`config.mk`:
```
export PLATFORM = ihp-sg13g2
export DESIGN_NAME = bpred_pht_ctrl
export DESIGN_NICKNAME = d
export VERILOG_FILES = /design/src/rtl/bpred_pkg.sv /design/src/rtl/bpred_ghr.sv /design/src/rtl/bpred_pht_ctrl.sv
export SDC_FILE = /design/constraint.sdc
export NUM_CORES = 1
export LEC_CHECK = 0
export ABC_CLOCK_PERIOD_IN_PS = 2000
export BUFFER_PORTS_ARGS = -buffer_cell sg13g2_buf_2
export CORE_UTILIZATION = 50
export CTS_CLUSTER_SIZE = 5
export DETAILED_ROUTE_END_ITERATION = 12
export PLACE_DENSITY_LB_ADDON = 0.3
export SLEW_MARGIN = 15
export SYNTH_ARGS = -nofsm -noshare
export SYNTH_HDL_FRONTEND = slang
export SYNTH_SLANG_ARGS = --single-unit
```
`constraint.sdc`:
```
create_clock -name clk -period 2 [get_ports clk]
set_input_delay 0 -clock clk [delete_from_list [all_inputs] [get_ports clk]]
set_output_delay 0 -clock clk [all_outputs]
set_load 0.03 [all_outputs]
```
`src/rtl/bpred_pkg.sv`:
```
// Shared types for the gshare branch predictor: 2-bit counter encoding,
// controller FSM states and the saturating counter update.
package bpred_pkg;

    typedef logic [1:0] ctr2_t;

    localparam ctr2_t CTR_SNT = 2'b00;
    localparam ctr2_t CTR_WNT = 2'b01;
    localparam ctr2_t CTR_WT  = 2'b10;
    localparam ctr2_t CTR_ST  = 2'b11;

    typedef enum logic {
        INIT,
        RUN
    } pht_state_t;

    // Counters clamp at both ends; they never wrap.
    function automatic ctr2_t sat_update(input ctr2_t ctr, input logic taken);
        ctr2_t res;
        res = ctr;
        if (taken) begin
            if (ctr != CTR_ST) begin
                res = ctr + 2'b01;
            end
        end else begin
            if (ctr != CTR_SNT) begin
                res = ctr - 2'b01;
            end
        end
        return res;
    endfunction

endpackage

```
`src/rtl/bpred_ghr.sv`:
```
// Global history register: speculative shift on predict, restore from the
// resolved snapshot on mispredict (restore wins), frozen while hold_i is high.
module bpred_ghr
    import bpred_pkg::*;
#(
    parameter int HIST_W = 7
) (
    input  logic              clk,
    input  logic              areset,
    input  logic              hold_i,
    input  logic              spec_valid_i,
    input  logic              spec_bit_i,
    input  logic              recover_valid_i,
    input  logic              recover_bit_i,
    input  logic [HIST_W-1:0] recover_hist_i,
    output logic [HIST_W-1:0] ghr_o
);

    logic [HIST_W-1:0] ghr_q;
    logic [HIST_W-1:0] ghr_d;
    logic              unused_recover_msb;

    // A mispredict replays history from the snapshot taken at predict time,
    // so any speculative shift in the same cycle belongs to a squashed path.
    always_comb begin
        ghr_d = ghr_q;
        if (!hold_i) begin
            if (recover_valid_i) begin
                ghr_d = {recover_hist_i[HIST_W-2:0], recover_bit_i};
            end else if (spec_valid_i) begin
                ghr_d = {ghr_q[HIST_W-2:0], spec_bit_i};
            end
        end
    end

    always_ff @(posedge clk) begin
        if (areset) begin
            ghr_q <= '0;
        end else begin
            ghr_q <= ghr_d;
        end
    end

    assign ghr_o              = ghr_q;
    assign unused_recover_msb = recover_hist_i[HIST_W-1];

endmodule

```
`src/rtl/bpred_pht_ctrl.sv`:
```
// Gshare PHT controller: counter table, power-up INIT sweep, predict/train ports.
// Optional same-cycle train->predict forwarding with BPRED_PHT_BYPASS_EN.
module bpred_pht_ctrl
    import bpred_pkg::*;
#(
    parameter int IDX_W  = 7,
    parameter int HIST_W = 7
) (
    input  logic              clk,
    input  logic              areset,
    input  logic              predict_valid,
    input  logic [IDX_W-1:0]  predict_pc,
    output logic              predict_ready,
    output logic              predict_taken,
    output logic [HIST_W-1:0] predict_history,
    input  logic              train_valid,
    input  logic              train_taken,
    input  logic              train_mispredicted,
    input  logic [IDX_W-1:0]  train_pc,
    input  logic [HIST_W-1:0] train_history,
    output logic              train_ready,
    output logic              init_busy
);

    localparam int DEPTH = 1 << IDX_W;

    pht_state_t        state_q;
    pht_state_t        state_d;
    logic [IDX_W-1:0]  init_ptr_q;
    logic [IDX_W-1:0]  init_ptr_d;
    ctr2_t             pht_q [DEPTH];

    logic [HIST_W-1:0] ghr;
    logic              run;
    logic [IDX_W-1:0]  pred_idx;
    logic [IDX_W-1:0]  train_idx;
    ctr2_t             pred_ctr;
    ctr2_t             train_ctr;
    ctr2_t             train_upd;
    logic              pred_bit;

    logic              wr_en;
    logic [IDX_W-1:0]  wr_idx;
    ctr2_t             wr_data;

    assign run       = (state_q == RUN);
    assign pred_idx  = predict_pc ^ IDX_W'(ghr);
    assign train_idx = train_pc ^ IDX_W'(train_history);
    assign pred_ctr  = pht_q[pred_idx];
    assign train_ctr = pht_q[train_idx];
    assign train_upd = sat_update(train_ctr, train_taken);

`ifdef BPRED_PHT_BYPASS_EN
    assign pred_bit = (train_valid && (train_idx == pred_idx)) ? train_upd[1] : pred_ctr[1];
`else
    assign pred_bit = pred_ctr[1];
`endif

    // INIT owns the single write port for the sweep; RUN hands it to training.
    always_comb begin
        state_d       = state_q;
        init_ptr_d    = init_ptr_q;
        wr_en         = 1'b0;
        wr_idx        = train_idx;
        wr_data       = train_upd;
        init_busy     = 1'b0;
        predict_ready = 1'b0;
        train_ready   = 1'b0;
        predict_taken = 1'b0;
        case (state_q)
            INIT: begin
                init_busy  = 1'b1;
                wr_en      = 1'b1;
                wr_idx     = init_ptr_q;
                wr_data    = CTR_WNT;
                init_ptr_d = init_ptr_q + IDX_W'(1);
                if (init_ptr_q == '1) begin
                    state_d = RUN;
                end
            end
            RUN: begin
                predict_ready = 1'b1;
                train_ready   = 1'b1;
                predict_taken = pred_bit;
                wr_en         = train_valid;
            end
            default: begin
                state_d = INIT;
            end
        endcase
    end

    always_ff @(posedge clk) begin
        if (areset) begin
            state_q    <= INIT;
            init_ptr_q <= '0;
        end else begin
            state_q    <= state_d;
            init_ptr_q <= init_ptr_d;
        end
    end

    // Table contents are not reset; the INIT sweep establishes them.
    always_ff @(posedge clk) begin
        if (wr_en && !areset) begin
            pht_q[wr_idx] <= wr_data;
        end
    end

    bpred_ghr #(
        .HIST_W(HIST_W)
    ) u_ghr (
        .clk             (clk),
        .areset          (areset),
        .hold_i          (!run),
        .spec_valid_i    (predict_valid),
        .spec_bit_i      (pred_bit),
        .recover_valid_i (train_valid && train_mispredicted),
        .recover_bit_i   (train_taken),
        .recover_hist_i  (train_history),
        .ghr_o           (ghr)
    );

    assign predict_history = ghr;

endmodule

```
`ihp-sg13g2_excerpts/config.mk`:
```
# Some lines of ihp-sg13g2/config.mk
# A value set with ?= is a default, which the design's own settings replace.
export DONT_USE_CELLS += \
sg13g2_lgcp_1 \
sg13g2_sighold \
sg13g2_slgcp_1 \
sg13g2_dfrbp_2
export IO_PLACER_V ?= Metal2
export IO_PLACER_H ?= Metal3
export MIN_ROUTING_LAYER    ?= Metal2
export MAX_ROUTING_LAYER    ?= Metal5
```
`ihp-sg13g2_excerpts/tech.lef`:
```
# Some lines of ihp-sg13g2/lef/sg13g2_tech.lef
LAYER Metal2
  TYPE ROUTING ;
  DIRECTION VERTICAL ;
  PITCH 0.48 ;
  WIDTH 0.20 ;
END Metal2
LAYER Metal3
  TYPE ROUTING ;
  DIRECTION HORIZONTAL ;
  PITCH 0.42 ;
  WIDTH 0.20 ;
END Metal3
LAYER Metal4
  TYPE ROUTING ;
  DIRECTION VERTICAL ;
  PITCH 0.48 ;
  WIDTH 0.20 ;
END Metal4
LAYER Metal5
  TYPE ROUTING ;
  DIRECTION HORIZONTAL ;
  PITCH 0.42 ;
  WIDTH 0.20 ;
END Metal5
# Some lines of ihp-sg13g2/lef/sg13g2_stdcell.lef
SITE CoreSite
  CLASS CORE ;
  SIZE 0.48 BY 3.78 ;
END CoreSite
```
`ihp-sg13g2_excerpts/setRC.tcl`:
```
# Some lines of ihp-sg13g2/setRC.tcl
# kohm/um and pF/um, for estimates until the routed wires are extracted.
set_layer_rc -layer Metal2 -resistance 2.53519E-03 -capacitance 1.69121E-04
set_layer_rc -layer Metal3 -resistance 1.54329E-03 -capacitance 1.82832E-04
set_layer_rc -layer Metal4 -resistance 6.31424E-04 -capacitance 1.66454E-04
set_layer_rc -layer Metal5 -resistance 6.84051E-04 -capacitance 8.57431E-05
set_wire_rc -signal -resistance 2.07259E-03 -capacitance 1.73072E-04
set_wire_rc -clock -resistance 2.48603E-03 -capacitance 1.44812E-04
```
`ihp-sg13g2_excerpts/cells.lib`:
```
/* Parts of the Liberty data used for synthesis and timing (excerpt, values as in the source). It
   holds, for a selection of cell families, the type with the most total area after synthesis (run
   1). It also covers part of the worst setup path after layout (run 1). Delay tables are given for
   some arcs of that path. Where several tables fit an arc's edges, the slowest sets its delay;
   tables that set no delay on this path are left out. Everything else is left out. */
/* ihp-sg13g2/lib/sg13g2_stdcell_typ_1p20V_25C.lib */
library (sg13g2_stdcell_typ_1p20V_25C) {
  delay_model : table_lookup;
  capacitive_load_unit (1,pf);
  leakage_power_unit : "1pW";
  time_unit : "1ns";
  voltage_unit : "1V";
  nom_temperature : 25;
  nom_voltage : 1.2;
  operating_conditions (sg13g2_stdcell_typ_1p20V_25C) {
    process : 1;
    temperature : 25;
    voltage : 1.2;
  }
  lu_table_template (TIMING_DELAY_7x7ds1) {
    variable_1 : input_net_transition;
    variable_2 : total_output_net_capacitance;
  }
  cell (sg13g2_a21o_1) {
    area : 12.7008;
    cell_leakage_power : 158.296;
    pin (X) {
      direction : "output";
      function : "((A1*A2)+B1)";
    }
    pin (A1) {
      direction : "input";
      capacitance : 0.00271758;
    }
    pin (A2) {
      direction : "input";
      capacitance : 0.00280734;
    }
    pin (B1) {
      direction : "input";
      capacitance : 0.00263163;
    }
  }
  cell (sg13g2_and2_2) {
    area : 10.8864;
    pin (X) {
      direction : "output";
      function : "(A*B)";
      timing () {
        related_pin : "B";
        timing_sense : positive_unate;
        timing_type : combinational;
        cell_fall (TIMING_DELAY_7x7ds1) {
          index_1 ("0.0186, 0.0966, 0.174, 0.3294, 0.6408, 1.263, 2.5074");
          index_2 ("0.001, 0.0468, 0.078, 0.1296, 0.216, 0.36, 0.6");
          values ( \
            "0.074497, 0.139171, 0.174708, 0.232381, 0.328443, 0.488032, 0.753832", \
            "0.114146, 0.179688, 0.215261, 0.273043, 0.369015, 0.528655, 0.794549", \
            "0.142229, 0.209803, 0.245501, 0.303353, 0.399345, 0.559058, 0.824932", \
            "0.18397, 0.255724, 0.29167, 0.349391, 0.445371, 0.605014, 0.870596", \
            "0.242549, 0.323511, 0.359714, 0.41697, 0.512888, 0.672195, 0.937362", \
            "0.315957, 0.410957, 0.44954, 0.508176, 0.602222, 0.761617, 1.02617", \
            "0.411332, 0.526276, 0.568827, 0.629233, 0.725502, 0.883789, 1.14748" \
          );
        }
      }
    }
    pin (A) {
      direction : "input";
      capacitance : 0.00253864;
    }
    pin (B) {
      direction : "input";
      capacitance : 0.00255322;
    }
  }
  cell (sg13g2_buf_8) {
    area : 23.5872;
    cell_leakage_power : 692.69;
    pin (X) {
      direction : "output";
      function : "A";
    }
    pin (A) {
      direction : "input";
      capacitance : 0.00856578;
    }
  }
  cell (sg13g2_dfrbpq_1) {
    area : 48.9888;
    cell_leakage_power : 510.516;
    pin (Q) {
      direction : "output";
      function : "IQ";
    }
    pin (CLK) {
      direction : "input";
      capacitance : 0.00276968;
    }
    pin (D) {
      direction : "input";
      capacitance : 0.00141962;
    }
    pin (RESET_B) {
      direction : "input";
      capacitance : 0.00508666;
    }
    ff (IQ,IQN) {
      clear : "RESET_B'";
      clocked_on : "CLK";
      next_state : "D";
    }
  }
  cell (sg13g2_mux4_1) {
    area : 38.1024;
    cell_leakage_power : 464.975;
    pin (X) {
      direction : "output";
      function : "(A0*(!S0*!S1))+(A1*(S0*!S1))+(A2*(!S0*S1))+(A3*(S0*S1))";
      timing () {
        related_pin : "S0";
        timing_sense : negative_unate;
        timing_type : combinational;
        when : "(A2 * !A3 * S1)";
        cell_fall (TIMING_DELAY_7x7ds1) {
          index_1 ("0.0186, 0.0966, 0.174, 0.3294, 0.6408, 1.263, 2.5074");
          index_2 ("0.001, 0.0234, 0.039, 0.0648, 0.108, 0.18, 0.3");
          values ( \
            "0.194835, 0.275779, 0.316005, 0.376246, 0.473544, 0.633285, 0.898353", \
            "0.234428, 0.315231, 0.355565, 0.416041, 0.513167, 0.672991, 0.938279", \
            "0.259685, 0.3404, 0.380296, 0.440952, 0.538142, 0.697789, 0.963171", \
            "0.296848, 0.377372, 0.417106, 0.477745, 0.574825, 0.734406, 0.999884", \
            "0.352369, 0.433161, 0.472763, 0.533236, 0.630368, 0.789764, 1.05485", \
            "0.432988, 0.514317, 0.554269, 0.61458, 0.711835, 0.871289, 1.13639", \
            "0.545097, 0.628162, 0.66899, 0.729649, 0.827378, 0.987331, 1.25271" \
          );
        }
      }
    }
    pin (A0) {
      direction : "input";
      capacitance : 0.0027824;
    }
    pin (A1) {
      direction : "input";
      capacitance : 0.00275974;
    }
    pin (A2) {
      direction : "input";
      capacitance : 0.00278105;
    }
    pin (A3) {
      direction : "input";
      capacitance : 0.00284281;
    }
    pin (S0) {
      direction : "input";
      capacitance : 0.00824878;
    }
    pin (S1) {
      direction : "input";
      capacitance : 0.00501805;
    }
  }
  cell (sg13g2_or2_1) {
    area : 9.072;
    cell_leakage_power : 114.895;
    pin (X) {
      direction : "output";
      function : "(A+B)";
    }
    pin (A) {
      direction : "input";
      capacitance : 0.00246875;
    }
    pin (B) {
      direction : "input";
      capacitance : 0.00229712;
    }
  }
}
```
Word-level counts from Yosys, hierarchy flattened
Memories as Yosys holds them, arrays and structs flattened.
Cells that the tools add are included.
- register bits: 15
- memory bits (writable): 256
- input port bits: 27
- word-level logic and storage cells: 33
- memories: 1
- memories (name ; depth ; width ; rd ports ; clocked after Yosys merged registers in ; write ports ; line ; text):
    pht_q ; 128 ; 2 ; 2 ; 0 ; 1 ; bpred_pht_ctrl.sv:31 ; ctr2_t pht_q [DEPTH];
- $add $sub $neg: 3
- equal/unequal tests: 2
- multiplexer cells: 15
- bitwise logic cells: 3
- reduce and logical (&&, ||, !) cells: 6
- operators with widths (cell ; number):
    7-bit two-way mux ; 3
    7-bit bitwise XOR ; 2
    2-bit two-way mux ; 4
    7-bit by 1-bit adder with 7-bit output, second input constant ; 1
    7-bit == test, second input constant ; 1
    1-bit two-way mux ; 7
    2-bit nonzero test ; 2
    2-bit by 1-bit adder with 2-bit output, second input constant ; 1
    1-bit logical AND ; 2
    2-bit != test, second input constant ; 1
    1-bit one-hot mux with 2 select lines ; 1
    2-bit AND reduction ; 1
    2-bit by 1-bit subtractor with 2-bit output, second input constant ; 1
    1-bit logical NOT ; 1
    1-bit NOT ; 1

Logic depth before layout (Yosys ltp)
Gate-level depths: netlist (run 1).
An unclocked memory read counts as a cell.
- depth in word-level cells: 6
- gate-level depth with buffers: 14

Cells and area by module
A second synthesis (run 1) with hierarchy kept.
- cells, all modules: 1242
- area total of the unflattened synthesis: 27036.9 µm²
- by module, submodules not included (module ; instances ; cells an instance ; area each (µm²) ; sequential area each (µm²)):
    bpred_pht_ctrl ; 1 ; 1201 ; 26244.0 ; 12933.0
    bpred_ghr ; 1 ; 41 ; 792.9 ; 342.9

Worst setup path after synthesis (run 1)
Ideal clock, no wire load.
- path kind: reg-to-reg
- start point: register u_ghr.ghr_q[0], in the netlist u_ghr.ghr_o[0]
- end point: register u_ghr.ghr_q[0], in the netlist u_ghr.ghr_o[0]
- arrival time: 1.796 ns
- data required time: 1.877 ns
- path slack: 0.081 ns
- stages on the path, launching flop included: 11
- path buffers: 2
- period minus slack after synthesis: 1.919 ns
- cell sequence: dfrbpq_1 > xor2_1 > buf_2 > buf_1 > mux4_1 > mux4_1 > a22oi_1 > a21o_1 > nand4_1 > a22oi_1 > nor2_1
- word-level cells in the longest chain between the ends: 4
- ends and longest elaborated chain (what ; line ; text):
    start: declaration ; bpred_ghr.sv:19 ; logic [HIST_W-1:0] ghr_q;
    start signal: assignment ; bpred_ghr.sv:40 ; ghr_q <= ghr_d;
    7-bit bitwise XOR ; bpred_pht_ctrl.sv:47 ; assign pred_idx = predict_pc ^ IDX_W'(ghr);
    memory 128 x 2 bit ; -- ;
    7-bit two-way mux ; bpred_ghr.sv:30 ; end else if (spec_valid_i) begin
    7-bit two-way mux ; bpred_ghr.sv:28 ; if (recover_valid_i) begin
No other way between the ends. The select of a mux whose other input is x is not followed.
A chain may end at the register's enable or synchronous reset.

Final worst setup path (run 1)
- start point: register u_ghr.ghr_q[0], in the netlist u_ghr.ghr_o[0]
- end point: output port predict_taken
- word-level cells in the longest chain between the ends: 3
- ends and longest elaborated chain (what ; line ; text):
    7-bit bitwise XOR ; bpred_pht_ctrl.sv:47 ;
    memory 128 x 2 bit ; -- ;
    1-bit two-way mux ; bpred_pht_ctrl.sv:70 ; case (state_q)
    end: declaration ; bpred_pht_ctrl.sv:14 ; output logic predict_taken,
No other way between the ends.

Cells and area after synthesis (run 1), for the excerpt's cell types
- instances and area (cell type ; number ; area (µm²)):
    dfrbpq_1 ; 271 ; 13276.0
    a21o_1 ; 257 ; 3264.1
    mux4_1 ; 84 ; 3200.6
    buf_8 ; 52 ; 1226.5
    or2_1 ; 131 ; 1188.4
    other types (29) ; 1276 ; 12999.2
    total ; 2071 ; 35154.8

Cell delays on the worst setup path of the routed design (run 1)
Extracted parasitics: loads include the wires, and delays are computed at the effective capacitance, not at the whole load.
- path kind: reg-to-output
- launch clock arrival: 0.3500 ns
- arcs (cell type ; timing arc ; edge in and out ; wire delay to the input (ns) ; input slew (ns) ; fanout ; load (pF) ; cell delay (ns) ; arrival at the output (ns)):
    dfrbpq_2 ; CLK->Q ; rise->rise ; 0.0000 ; 0.0231 ; 2 ; 0.0142 ; 0.1903 ; 0.5403
    xor2_1 ; A->X ; rise->rise ; 0.0002 ; 0.0422 ; 1 ; 0.0121 ; 0.1491 ; 0.6896
    buf_8 ; A->X ; rise->rise ; 0.0002 ; 0.1239 ; 7 ; 0.1294 ; 0.1481 ; 0.8378
    buf_8 ; A->X ; rise->rise ; 0.0076 ; 0.0809 ; 6 ; 0.0852 ; 0.1186 ; 0.9640
    mux4_1 ; S0->X ; rise->fall ; 0.0022 ; 0.0556 ; 1 ; 0.0080 ; 0.2388 ; 1.2050
    mux4_1 ; A3->X ; fall->fall ; 0.0001 ; 0.0519 ; 1 ; 0.0130 ; 0.2278 ; 1.4328
    a22oi_1 ; A1->Y ; fall->rise ; 0.0002 ; 0.0701 ; 1 ; 0.0052 ; 0.0978 ; 1.5309
    a21o_1 ; A2->X ; rise->rise ; 0.0000 ; 0.0881 ; 2 ; 0.0075 ; 0.1350 ; 1.6660
    nand3_1 ; B->Y ; rise->fall ; 0.0001 ; 0.0519 ; 1 ; 0.0096 ; 0.1176 ; 1.7837
    and2_2 ; B->X ; fall->fall ; 0.0002 ; 0.1060 ; 1 ; 0.0222 ; 0.1478 ; 1.9316
    buf_8 ; A->X ; fall->fall ; 0.0007 ; 0.0507 ; 1 ; 0.0351 ; 0.0901 ; 2.0224
- arrival time: 2.0232 ns
- data required time: 2.0000 ns
- path slack: -0.0232 ns

==> results of run 1 <==
[sequential cells by signal, summed over array words and instances (netlist names)]
name	cells
init_ptr_q	7
pht_q	256
u_ghr.ghr_o	7
run	1
[worst min-delay path by stage]
stage / end / slack (ns) / cells after the start
after floorplan: u_ghr.ghr_o[1]$_SDFFE_PP0P_ / 0.17 / 4
after global placement: u_ghr.ghr_o[3]$_SDFFE_PP0P_ / 0.28 / 5
after detailed placement: u_ghr.ghr_o[3]$_SDFFE_PP0P_ / 0.29 / 5
after CTS: u_ghr.ghr_o[5]$_SDFFE_PP0P_ / 0.05 / 6
after global routing: u_ghr.ghr_o[5]$_SDFFE_PP0P_ / 0.08 / 6
final: u_ghr.ghr_o[5]$_SDFFE_PP0P_ / 0.08 / 6
[stage by stage]
step,instances,total power (µW),instance area (µm²),hold WS (ns)
CTS,2425,17900,40300,0.0525
global placement,2339,11400,37000,0.280
global route,2430,18500,40400,0.0811
finish,2430,18000,40400,0.0793
detailed placement,2340,11500,37000,0.289
floorplan,2341,10700,37100,0.174
[layout make-up]
cell class / count / area, µm² / share of cell area
clock buffers: 66 / 2780 / 0.0687
clock inverters: 1 / 5.44 / 0.000135
inverters: 166 / 909 / 0.0225
multi-input cells: 1300 / 16800 / 0.416
flip-flops and latches: 271 / 13300 / 0.329
tie cells: 271 / 1970 / 0.0487
repair buffers: 355 / 4640 / 0.115
[what timing repair did]
item                                   4_1_cts  5_1_grt
gates resized for setup                     28       20
setup buffers                                8        5
setup endpoints to repair                    2       83
pin swaps                                    5       11
endpoints found under the hold margin       18        0
hold buffers                                10        0
[cells by family after synthesis]
kind of cell	share of synthesized area
DFF	0.378
other	0.000206
AOI/OAI and AO/OA	0.248
and+or+nand+nor	0.100
buffers and inverters	0.144
xor gates and xnor gates	0.0116
muxes	0.118
[worst register-to-register path, stage by stage, from the launching register on]
cell and delay (ns):
dfrbpq_1 0.19, inv_1 0.06, mux4_1 0.19, mux2_2 0.16, a221oi_1 0.16, a221oi_1 0.13, buf_1 0.10, and4_1 0.09
or3_1 0.21, buf_8 0.13, buf_16 0.08, buf_16 0.08, buf_1 0.06, a221oi_1 0.11
[power by group through the flow]
stage               Sequential [µW]  Clock (µW)  Combinational, µW
finish                         8000        6350               3620
global route                   8040        6600               3840
detailed placement             8040           0               3450
global placement               8030           0               3410
CTS                            7990        6370               3500
floorplan                      7940           0               2710
[synth_stat cells (2+ instances only)]
cell and n:
dfrbpq_1 271, a21o_1 257, a21oi_1 180, buf_1 168, inv_1 166, nor2_1 156, a221oi_1 133, or2_1 131
a21oi_2 102, mux4_1 84, buf_2 80, nand2_1 62, buf_8 52, mux2_1 52, a22oi_1 27, nand3_1 19
buf_16 17, nand4_1 17, nor3_1 17, buf_4 16, o21ai_1 14, xnor2_1 14, xor2_1 14, and2_1 5
nand2b_1 4, and4_1 3, nand3b_1 2, nor2_2 2
[cells in the final DEF, fill, tap and decap left out, types with 84 or more instances in the layout]
cell type,count
tiehi,271
dfrbpq_1,266
a21o_1,257
a21oi_1,180
inv_1,164
nor2_1,156
buf_1,156
a221oi_1,133
or2_1,131
a21oi_2,102
buf_8,96
mux4_1,84
[layer usage]
metal   vias up  global-route usage  routed length, µm
Metal5        -                   0                112
Metal4       13             0.00274               3820
Metal3      578               0.176              33500
Metal2     7504               0.271              38700
Metal1     8001                   -                  -
==> summary.txt, run 1 <==
Most used DFF post-synth - dfrbpq_1
average size of a mapped cell - 17.0 µm²
Seq/Total Area, Yosys - 0.378
vias in the first global route - 16177
R2R depth - 13
Final min period - 2.02 ns
critical path launch point - u_ghr.ghr_o[0]$_SDFFE_PP0P_
CP top delay family - multiplexers
Post-Syn Instances - 2071
DR pass1 iterations - 5
die area - 0.0901 mm²
first-pass GRT wire length - 116000 µm
Final Slew Violations - 0
Switching Share - 0.219
Final ANT Viol Nets - 0
failing checks - negative setup slack
pre-CTS setup slack - -0.250 ns
core area - 0.0690 mm²
worst-margin pin slew - 0.473 ns
critical path's slowest cell - mux4_1
wire per inst - 31.3 µm
top cells by area, synth - dfrbpq_1, a21o_1, mux4_1
Core Util, Final - 0.586
chip height - 300 µm
area growth from synthesis to layout - 14.9%
largest net degree at the start of global routing - 9
root buffer cell - buf_8
arrival time worst endpoint - 2.02 ns
Initial Utilization - 0.510
Detailed Place HPWL - 58900 µm
Int Power - 14000 µW
number of CTS-inserted buffers - 64
worst r2r src - pht_q[23][0]$_DFFE_PP_
Net Switching - 3930 µW
clk slew on worst S/H paths - 0.02 ns
Clock Sinks - 271
die width - 300 µm
Clock Tree Buf Depth - 3
Min-Delay Path Class - in2reg
DR DRC count - 0
Setup Skew - 0.0205 ns
Worst setup SP type - register
# IOs - 38
filler instances - 3616
CP cell instances - xor2_1 > buf_8 > buf_8 > mux4_1 > mux4_1 > a22oi_1 > a21o_1 > nand3_1 > and2_2 > buf_8
Final Hold Fails - 0
Final GP Congestion - 0.491
# setup viols final - 1
setup slack, reg-to-reg - 0.11 ns
GRT Util Overall - 0.110
run status - finished with violations
antenna violations before repair - 0
Flop pwr share - 0.445
# Max-Cap Violations - 0
Crit. End Element - output pin
max-fanout violation count - 0
PD cells - 445 mW/mm²
Worst Path Buf+Inv - 3
ratio of cells with drive above 1 in the final layout - 0.155
Worst path depth - 10
Worst EP required - 2.00 ns
I/O Buffers - 37
Setup CP Type - reg2out
mapped cell area - 0.0352 mm²
Synth area leader - dfrbpq_1
cell mode on critical path - buf_8
drt via density - 6.62
Initial DRC Count - 1224
Max FO, Critical Path - 7
relative slew slack - 0.811
Critical Path Sink - predict_taken
row cnt - 69
Distinct cells, synth - 34
FF-to-FF End - pht_q[91][1]$_DFFE_PP_
post-synth top area share - 0.378
Synth Warn # - 1
later-pin clock latency in the skew report - 0.35 ns
Routed WL - 76200 µm
worst setup margin - -0.0232 ns
total gr overflow - 0
#FFs+latches synth - 271
max incr delay on CP - 0.24 ns
crit share post-route - 1.01
vias - 16096
layout net count - 2456
Worst VDD drop - 0.00923 V
Antenna Diode Count - 0
Clock power frac - 0.353
Hold Path Origin - train_history[4]
RSZ-0062 raised after global routing - yes
setup total negative slack - -0.0232 ns
htree depth - 3
leakage power - 2.08 µW
Comb pwr share - 0.201
FMAX - 494 MHz
CTS tree - built
Tapcells - 0
(Power assumes the default switching activity.)
==> run 2: changes to the inputs <==
==> constraint.sdc (replaced) <==
create_clock -name clk -period 2 [get_ports clk]
set_input_delay 0 -clock clk [delete_from_list [all_inputs] [get_ports clk]]
set_output_delay 0 -clock clk [all_outputs]
set_load 0.05 [all_outputs]
==> summary.txt, run 2 (synthesis results as in run 1) <==
run status - finished with violations (unchanged)
failing checks - negative setup slack (unchanged)
Final Non-Filler Cells - 2447 (was 2430)
area post-placement - 0.0371 mm² (was 0.0370 mm²)
I/O Buffers - 37 (unchanged)
critical path's slowest cell - mux4_1 (unchanged)
PD cells - 444 mW/mm² (was 445 mW/mm²)
worst r2r src - u_ghr.ghr_o[0]$_SDFFE_PP0P_ (was pht_q[23][0]$_DFFE_PP_)
Tapcells - 0 (unchanged)
Final min period - 2.04 ns (was 2.02 ns)
worst setup margin - -0.0352 ns (was -0.0232 ns)
Clock Tree Buf Depth - 3 (unchanged)
max-fanout violation count - 0 (unchanged)
wire per inst - 31.5 µm (was 31.3 µm)
Setup Skew - 0.00896 ns (was 0.0205 ns)
Detailed Place HPWL - 59600 µm (was 58900 µm)
Net Switching - 3930 µW (about the same)
area growth from synthesis to layout - 14.9% (about the same)
FMAX - 491 MHz (was 494 MHz)
Hold Path Origin - predict_valid (was train_history[4])
most common cell after layout, fill and taps aside - tiehi (unchanged)
Min-Delay Path Class - in2reg (unchanged)
Worst VDD drop - 0.0105 V (was 0.00923 V)
vias - 16234 (was 16096)
DR pass1 iterations - 5 (unchanged)
Initial Utilization - 0.510 (unchanged)
leakage power - 2.08 µW (about the same)
Largest register FFs - 256 (unchanged)
die width - 300 µm (unchanged)
core area - 0.0690 mm² (unchanged)
total gr overflow - 0 (unchanged)
Final GP Congestion - 0.491 (about the same)
Final ANT Viol Nets - 0 (unchanged)
htree depth - 3 (unchanged)
# setup viols final - 1 (unchanged)
Initial DRC Count - 1181 (was 1224)
# IOs - 38 (unchanged)
drt via density - 6.63 (was 6.62)
final instance area - 0.0404 mm² (about the same)
largest net degree at the start of global routing - 9 (unchanged)
Clock power frac - 0.354 (was 0.353)
die area - 0.0901 mm² (unchanged)
CP cell instances - xor2_1 > buf_8 > buf_8 > mux4_1 > mux4_1 > a22oi_1 > a21o_1 > nand3_1 > and2_2 > buf_8 (unchanged)
row cnt - 69 (unchanged)
chip height - 300 µm (unchanged)
Switching Share - 0.219 (about the same)
DR DRC count - 0 (unchanged)
Final Hold Fails - 0 (unchanged)
Int Power - 14000 µW (about the same)
# Max-Cap Violations - 0 (unchanged)
RSZ-0062 raised after global routing - yes (unchanged)
Top reg by flops - pht_q (unchanged)
relative slew slack - 0.812 (was 0.811)
worst-margin pin slew - 0.473 ns (about the same)
critical path launch point - u_ghr.ghr_o[0]$_SDFFE_PP0P_ (unchanged)
GRT Util Overall - 0.112 (was 0.110)
Clock Sinks - 271 (unchanged)
cell mode on critical path - buf_8 (unchanged)
clk slew on worst S/H paths - 0.02 ns (about the same)
Max FO, Critical Path - 8 (was 7)
most frequent cells in the layout - tiehi, dfrbpq_1, a21o_1, a21oi_1, buf_1 (was tiehi, dfrbpq_1, a21o_1, a21oi_1, inv_1)
Worst Path Buf+Inv - 3 (unchanged)
number of CTS-inserted buffers - 64 (unchanged)
Antenna Diode Count - 0 (unchanged)
Comb pwr share - 0.200 (was 0.201)
antenna violations before repair - 0 (unchanged)
CP top delay family - multiplexers (unchanged)
ratio of cells with drive above 1 in the final layout - 0.149 (was 0.155)
vias in the first global route - 16268 (was 16177)
Worst EP required - 2.00 ns (about the same)
root buffer cell - buf_8 (unchanged)
crit share post-route - 1.02 (was 1.01)
CTS tree - built (unchanged)
later-pin clock latency in the skew report - 0.35 ns (about the same)
first-pass GRT wire length - 118000 µm (was 116000 µm)
max incr delay on CP - 0.28 ns (was 0.24 ns)
Routed WL - 77000 µm (was 76200 µm)
Flop pwr share - 0.446 (was 0.445)
Final Slew Violations - 0 (unchanged)
Worst setup SP type - register (unchanged)
Placed Instances - 2358 (was 2340)
arrival time worst endpoint - 2.04 ns (was 2.02 ns)
Setup CP Type - reg2out (unchanged)
layout net count - 2473 (was 2456)
Crit. End Element - output pin (unchanged)
-- run 2: changes by cell type in the layout (fill, tap and decap cells not counted), moves of 3 or more --
| cell | change |
|---|---|
| buf_2 | -5 |
| buf_16 | -4 |
| inv_2 | -3 |
| inv_1 | +3 |
| buf_1 | +23 |
| dfrbpq_2 | -3 |
| dfrbpq_1 | +3 |
| buf_4 | +3 |
-- run 2: area by class of cell --
| cell class | count | area, µm² |
|---|---|---|
| multi-input combinational | 1300 | 16800 |
| fill | 3585 | 28600 |
| tie | 271 | 1970 |
| inverter | 166 | 904 |
| timing repair buffer | 372 | 4630 |
| clock inverter | 1 | 5.44 |
| sequential | 271 | 13300 |
| clock buffer | 66 | 2780 |
-- run 2: power groups by stage --
stage,Combinational (µW),Clock (µW),Sequential [µW]
global route,3820,6590,8040
CTS,3500,6360,8000
global placement,3420,0,8030
detailed placement,3460,0,8050
finish,3580,6350,8000
floorplan,2710,0,7940
-- run 2: through the flow --
step	setup TNS (ns)	setup slack, ns	hold slack, ns	power (µW)	util
global placement	-74.15	-0.352	0.288	11400	0.538
floorplan	0	0.00169	0.174	10700	-
finish	-0.0352	-0.0352	0.0623	17900	0.585
global route	-1.12	-0.168	0.0456	18400	0.585
CTS	-0.0719	-0.0719	0.0139	17900	0.584
detailed placement	-74.42	-0.342	0.303	11500	0.538
-- run 2: repair_timing --
| action | CTS | global route |
|---|---|---|
| hold endpoints to repair | 19 | 0 |
| gates resized for setup | 18 | 10 |
| gates cloned | 0 | 0 |
| hold buffers | 9 | 0 |
| endpoints found under the setup margin | 1 | 122 |
| setup buffers | 4 | 9 |
| pin swaps | 4 | 7 |
-- run 2: layer usage --
metal   wire length (µm)  vias up  GRT usage  part of all wire
Metal5                34        -          0           0.00044
Metal4              4290        2    0.00596             0.056
Metal3             34100      629      0.178              0.44
Metal2             38600     7545      0.272              0.50
Metal1                 -     8058          -                 -
-- run 2: final timing paths --
| check | to | slack [ns] | cells after the start |
|---|---|---|---|
| max | predict_taken | -0.04 | 10 |
| min reg2reg | pht_q[51][1]$_DFFE_PP_ | 0.32 | 2 |
| min | u_ghr.ghr_o[3]$_SDFFE_PP0P_ | 0.06 | 4 |
| max reg2reg | u_ghr.ghr_o[0]$_SDFFE_PP0P_ | 0.08 | 12 |
-- run 2: worst min-delay path, stage by stage --
cell     delay [ns]
buf_2          0.05
o21ai_1        0.17
a21oi_1        0.12
nor2_1         0.03
==> run 3: changes to the inputs <==
--- a/config.mk
+++ b/config.mk
@@ -11,6 +11,7 @@
 export CTS_CLUSTER_SIZE = 5
 export DETAILED_ROUTE_END_ITERATION = 12
 export PLACE_DENSITY_LB_ADDON = 0.3
+export RECOVER_POWER = 50
 export SLEW_MARGIN = 15
 export SYNTH_ARGS = -nofsm -noshare
 export SYNTH_HDL_FRONTEND = slang
==> summary.txt, run 3 (synthesis results as in run 1) <==
number of CTS-inserted buffers - 64 (unchanged)
RSZ-0062 raised after global routing - yes (unchanged)
wire per inst - 31.5 µm (about the same)
relative slew slack - 0.808 (was 0.812)
Worst VDD drop - 0.0105 V (about the same)
DR DRC count - 0 (unchanged)
die area - 0.0901 mm² (unchanged)
Initial Utilization - 0.510 (unchanged)
Top reg by flops - pht_q (unchanged)
area growth from synthesis to layout - 14.7% (was 14.9%)
chip height - 300 µm (unchanged)
antenna violations before repair - 0 (unchanged)
core area - 0.0690 mm² (unchanged)
area post-placement - 0.0371 mm² (unchanged)
Setup CP Type - in2reg (was reg2out)
PD cells - 444 mW/mm² (about the same)
CTS tree - built (unchanged)
CP cell instances - buf_2 > xor2_1 > buf_1 > buf_2 > buf_8 > mux2_1 > a22oi_1 > nand4_1 > a221oi_1 > buf_1 > buf_1 > nand3_1 > buf_1 > buf_8 > buf_2 > buf_4 > a21oi_1 > a21o_1 (was xor2_1 > buf_8 > buf_8 > mux4_1 > mux4_1 > a22oi_1 > a21o_1 > nand3_1 > and2_2 > buf_8)
max incr delay on CP - 0.19 ns (was 0.28 ns)
first-pass GRT wire length - 118000 µm (unchanged)
Crit. End Element - register (was output pin)
pre-CTS setup slack - -0.342 ns (unchanged)
Routed WL - 77100 µm (was 77000 µm)
hold depth - 4 (unchanged)
most common cell after layout, fill and taps aside - tiehi (unchanged)
worst setup margin - -0.0667 ns (was -0.0352 ns)
cell mode on critical path - buf_1 (was buf_8)
most frequent cells in the layout - tiehi, dfrbpq_1, a21o_1, buf_1, a21oi_1 (was tiehi, dfrbpq_1, a21o_1, a21oi_1, buf_1)
Worst EP required - 2.23 ns (was 2.00 ns)
Clock power frac - 0.354 (about the same)
clk slew on worst S/H paths - 0.02 ns (about the same)
run status - finished with violations (unchanged)
Metal4 WL post-DR - 4200 µm (was 4290 µm)
DR top layer - Metal5 (unchanged)
Design Power - 17900 µW (about the same)
Max FO, Critical Path - 8 (unchanged)
# IOs - 38 (unchanged)
setup total negative slack - -4.11 ns (was -0.0352 ns)
Detailed Place HPWL - 59600 µm (unchanged)
filler instances - 3592 (was 3585)
FMAX - 484 MHz (was 491 MHz)
Setup Skew - 0.0111 ns (was 0.00896 ns)
Clock Sinks - 271 (unchanged)
max-fanout violation count - 0 (unchanged)
leakage power - 2.08 µW (about the same)
Final Non-Filler Cells - 2447 (unchanged)
crit share post-route - 1.03 (was 1.02)
WL Metal2 - 38700 µm (was 38600 µm)
GRT Util Overall - 0.112 (unchanged)
htree depth - 3 (unchanged)
die width - 300 µm (unchanged)
Flop pwr share - 0.447 (was 0.446)
Final Hold Fails - 0 (unchanged)
Clock Tree Buf Depth - 3 (unchanged)
arrival time worst endpoint - 2.30 ns (was 2.04 ns)
Initial DRC Count - 1188 (was 1181)
DR pass1 iterations - 5 (unchanged)
drt via density - 6.65 (was 6.63)
Final ANT Viol Nets - 0 (unchanged)
Net Switching - 3930 µW (about the same)
Largest register FFs - 256 (unchanged)
Final GP Congestion - 0.491 (unchanged)
vias in the first global route - 16268 (unchanged)
Final Slew Violations - 0 (unchanged)
layout net count - 2473 (unchanged)
# Max-Cap Violations - 0 (unchanged)
Int Power - 14000 µW (about the same)
vias - 16273 (was 16234)
worst-margin pin slew - 0.481 ns (was 0.473 ns)
later-pin clock latency in the skew report - 0.35 ns (about the same)
row cnt - 69 (unchanged)
Worst setup SP type - primary input (was register)
Final min period - 2.07 ns (was 2.04 ns)
total gr overflow - 0 (unchanged)
R2R depth - 13 (was 12)
Antenna Diode Count - 0 (unchanged)
ratio of cells with drive above 1 in the final layout - 0.144 (was 0.149)
root buffer cell - buf_8 (unchanged)
failing checks - negative setup slack (unchanged)
Metal3 routed WL - 34000 µm (was 34100 µm)
# setup viols final - 182 (was 1)
Min-Delay Path Class - in2reg (unchanged)
Placed Instances - 2358 (unchanged)
Switching Share - 0.220 (was 0.219)
Tapcells - 0 (unchanged)
final instance area - 0.0403 mm² (was 0.0404 mm²)
Comb pwr share - 0.199 (was 0.200)
critical path's slowest cell - buf_1 (was mux4_1)
I/O Buffers - 37 (unchanged)
largest net degree at the start of global routing - 9 (unchanged)
-- run 3: changes by cell type in the layout (fill, tap and decap cells not counted) --
| cell | before | now |
|---|---|---|
| buf_1 | 179 | 191 |
| buf_2 | 67 | 59 |
| buf_4 | 27 | 24 |
| buf_8 | 97 | 96 |
-- run 3: power by group through the flow --
stage               Clock, µW  Combinational [µW]  Sequential [µW]
floorplan                   0                2710             7940
global placement            0                3420             8030
detailed placement          0                3460             8050
CTS                      6360                3500             8000
global route             6590                3800             8040
finish                   6350                3570             8000
-- run 3: metrics by stage --
stage / hold WS, ns / utilization
floorplan: 0.174 / -
global placement: 0.288 / 0.538
detailed placement: 0.303 / 0.538
CTS: 0.0139 / 0.584
global route: 0.0456 / 0.585
finish: 0.0563 / 0.585
-- run 3: layer usage --
layer   GRT usage  vias to the layer above
Metal5          0                        -
Metal4    0.00596                       11
Metal3      0.178                      624
Metal2      0.272                     7584
Metal1          -                     8054
-- run 3: repair_timing --
item,CTS,global route
resized for setup,18,10
pin swaps,4,7
setup buffers,4,9
hold endpoints to repair,19,0
hold buffers,9,0
setup endpoints to repair,1,122
-- run 3: path summary, 6_finish.rpt --
check                         startpoint                     endpoint  slack [ns]
setup / recovery        train_history[0]       pht_q[22][0]$_DFFE_PP_       -0.07
hold / removal             predict_valid  u_ghr.ghr_o[3]$_SDFFE_PP0P_        0.06
setup reg to reg  pht_q[17][0]$_DFFE_PP_        pht_q[2][1]$_DFFE_PP_        0.05
hold reg to reg   pht_q[51][1]$_DFFE_PP_       pht_q[51][1]$_DFFE_PP_        0.32
-- run 3: final cells by class --
class                           count  area, µm²  area share
Multi-Input combinational cell   1300      16800       0.417
Timing Repair Buffer              372       4580       0.114
Inverter                          166        904      0.0224
Clock inverter                      1       5.44    0.000135
Sequential cell                   271      13300       0.329
Clock buffer                       66       2780      0.0688
Tie cell                          271       1970      0.0488
-- run 3: worst max-delay path: cells and delay by family --
family | cells | cell delay [ns]
multiplexers | 1 | 0.19
XOR/XNOR | 1 | 0.12
AO/OA/AOI/OAI | 4 | 0.45
AND/OR/NAND/NOR | 2 | 0.21
buffers and inverters | 10 | 1.31
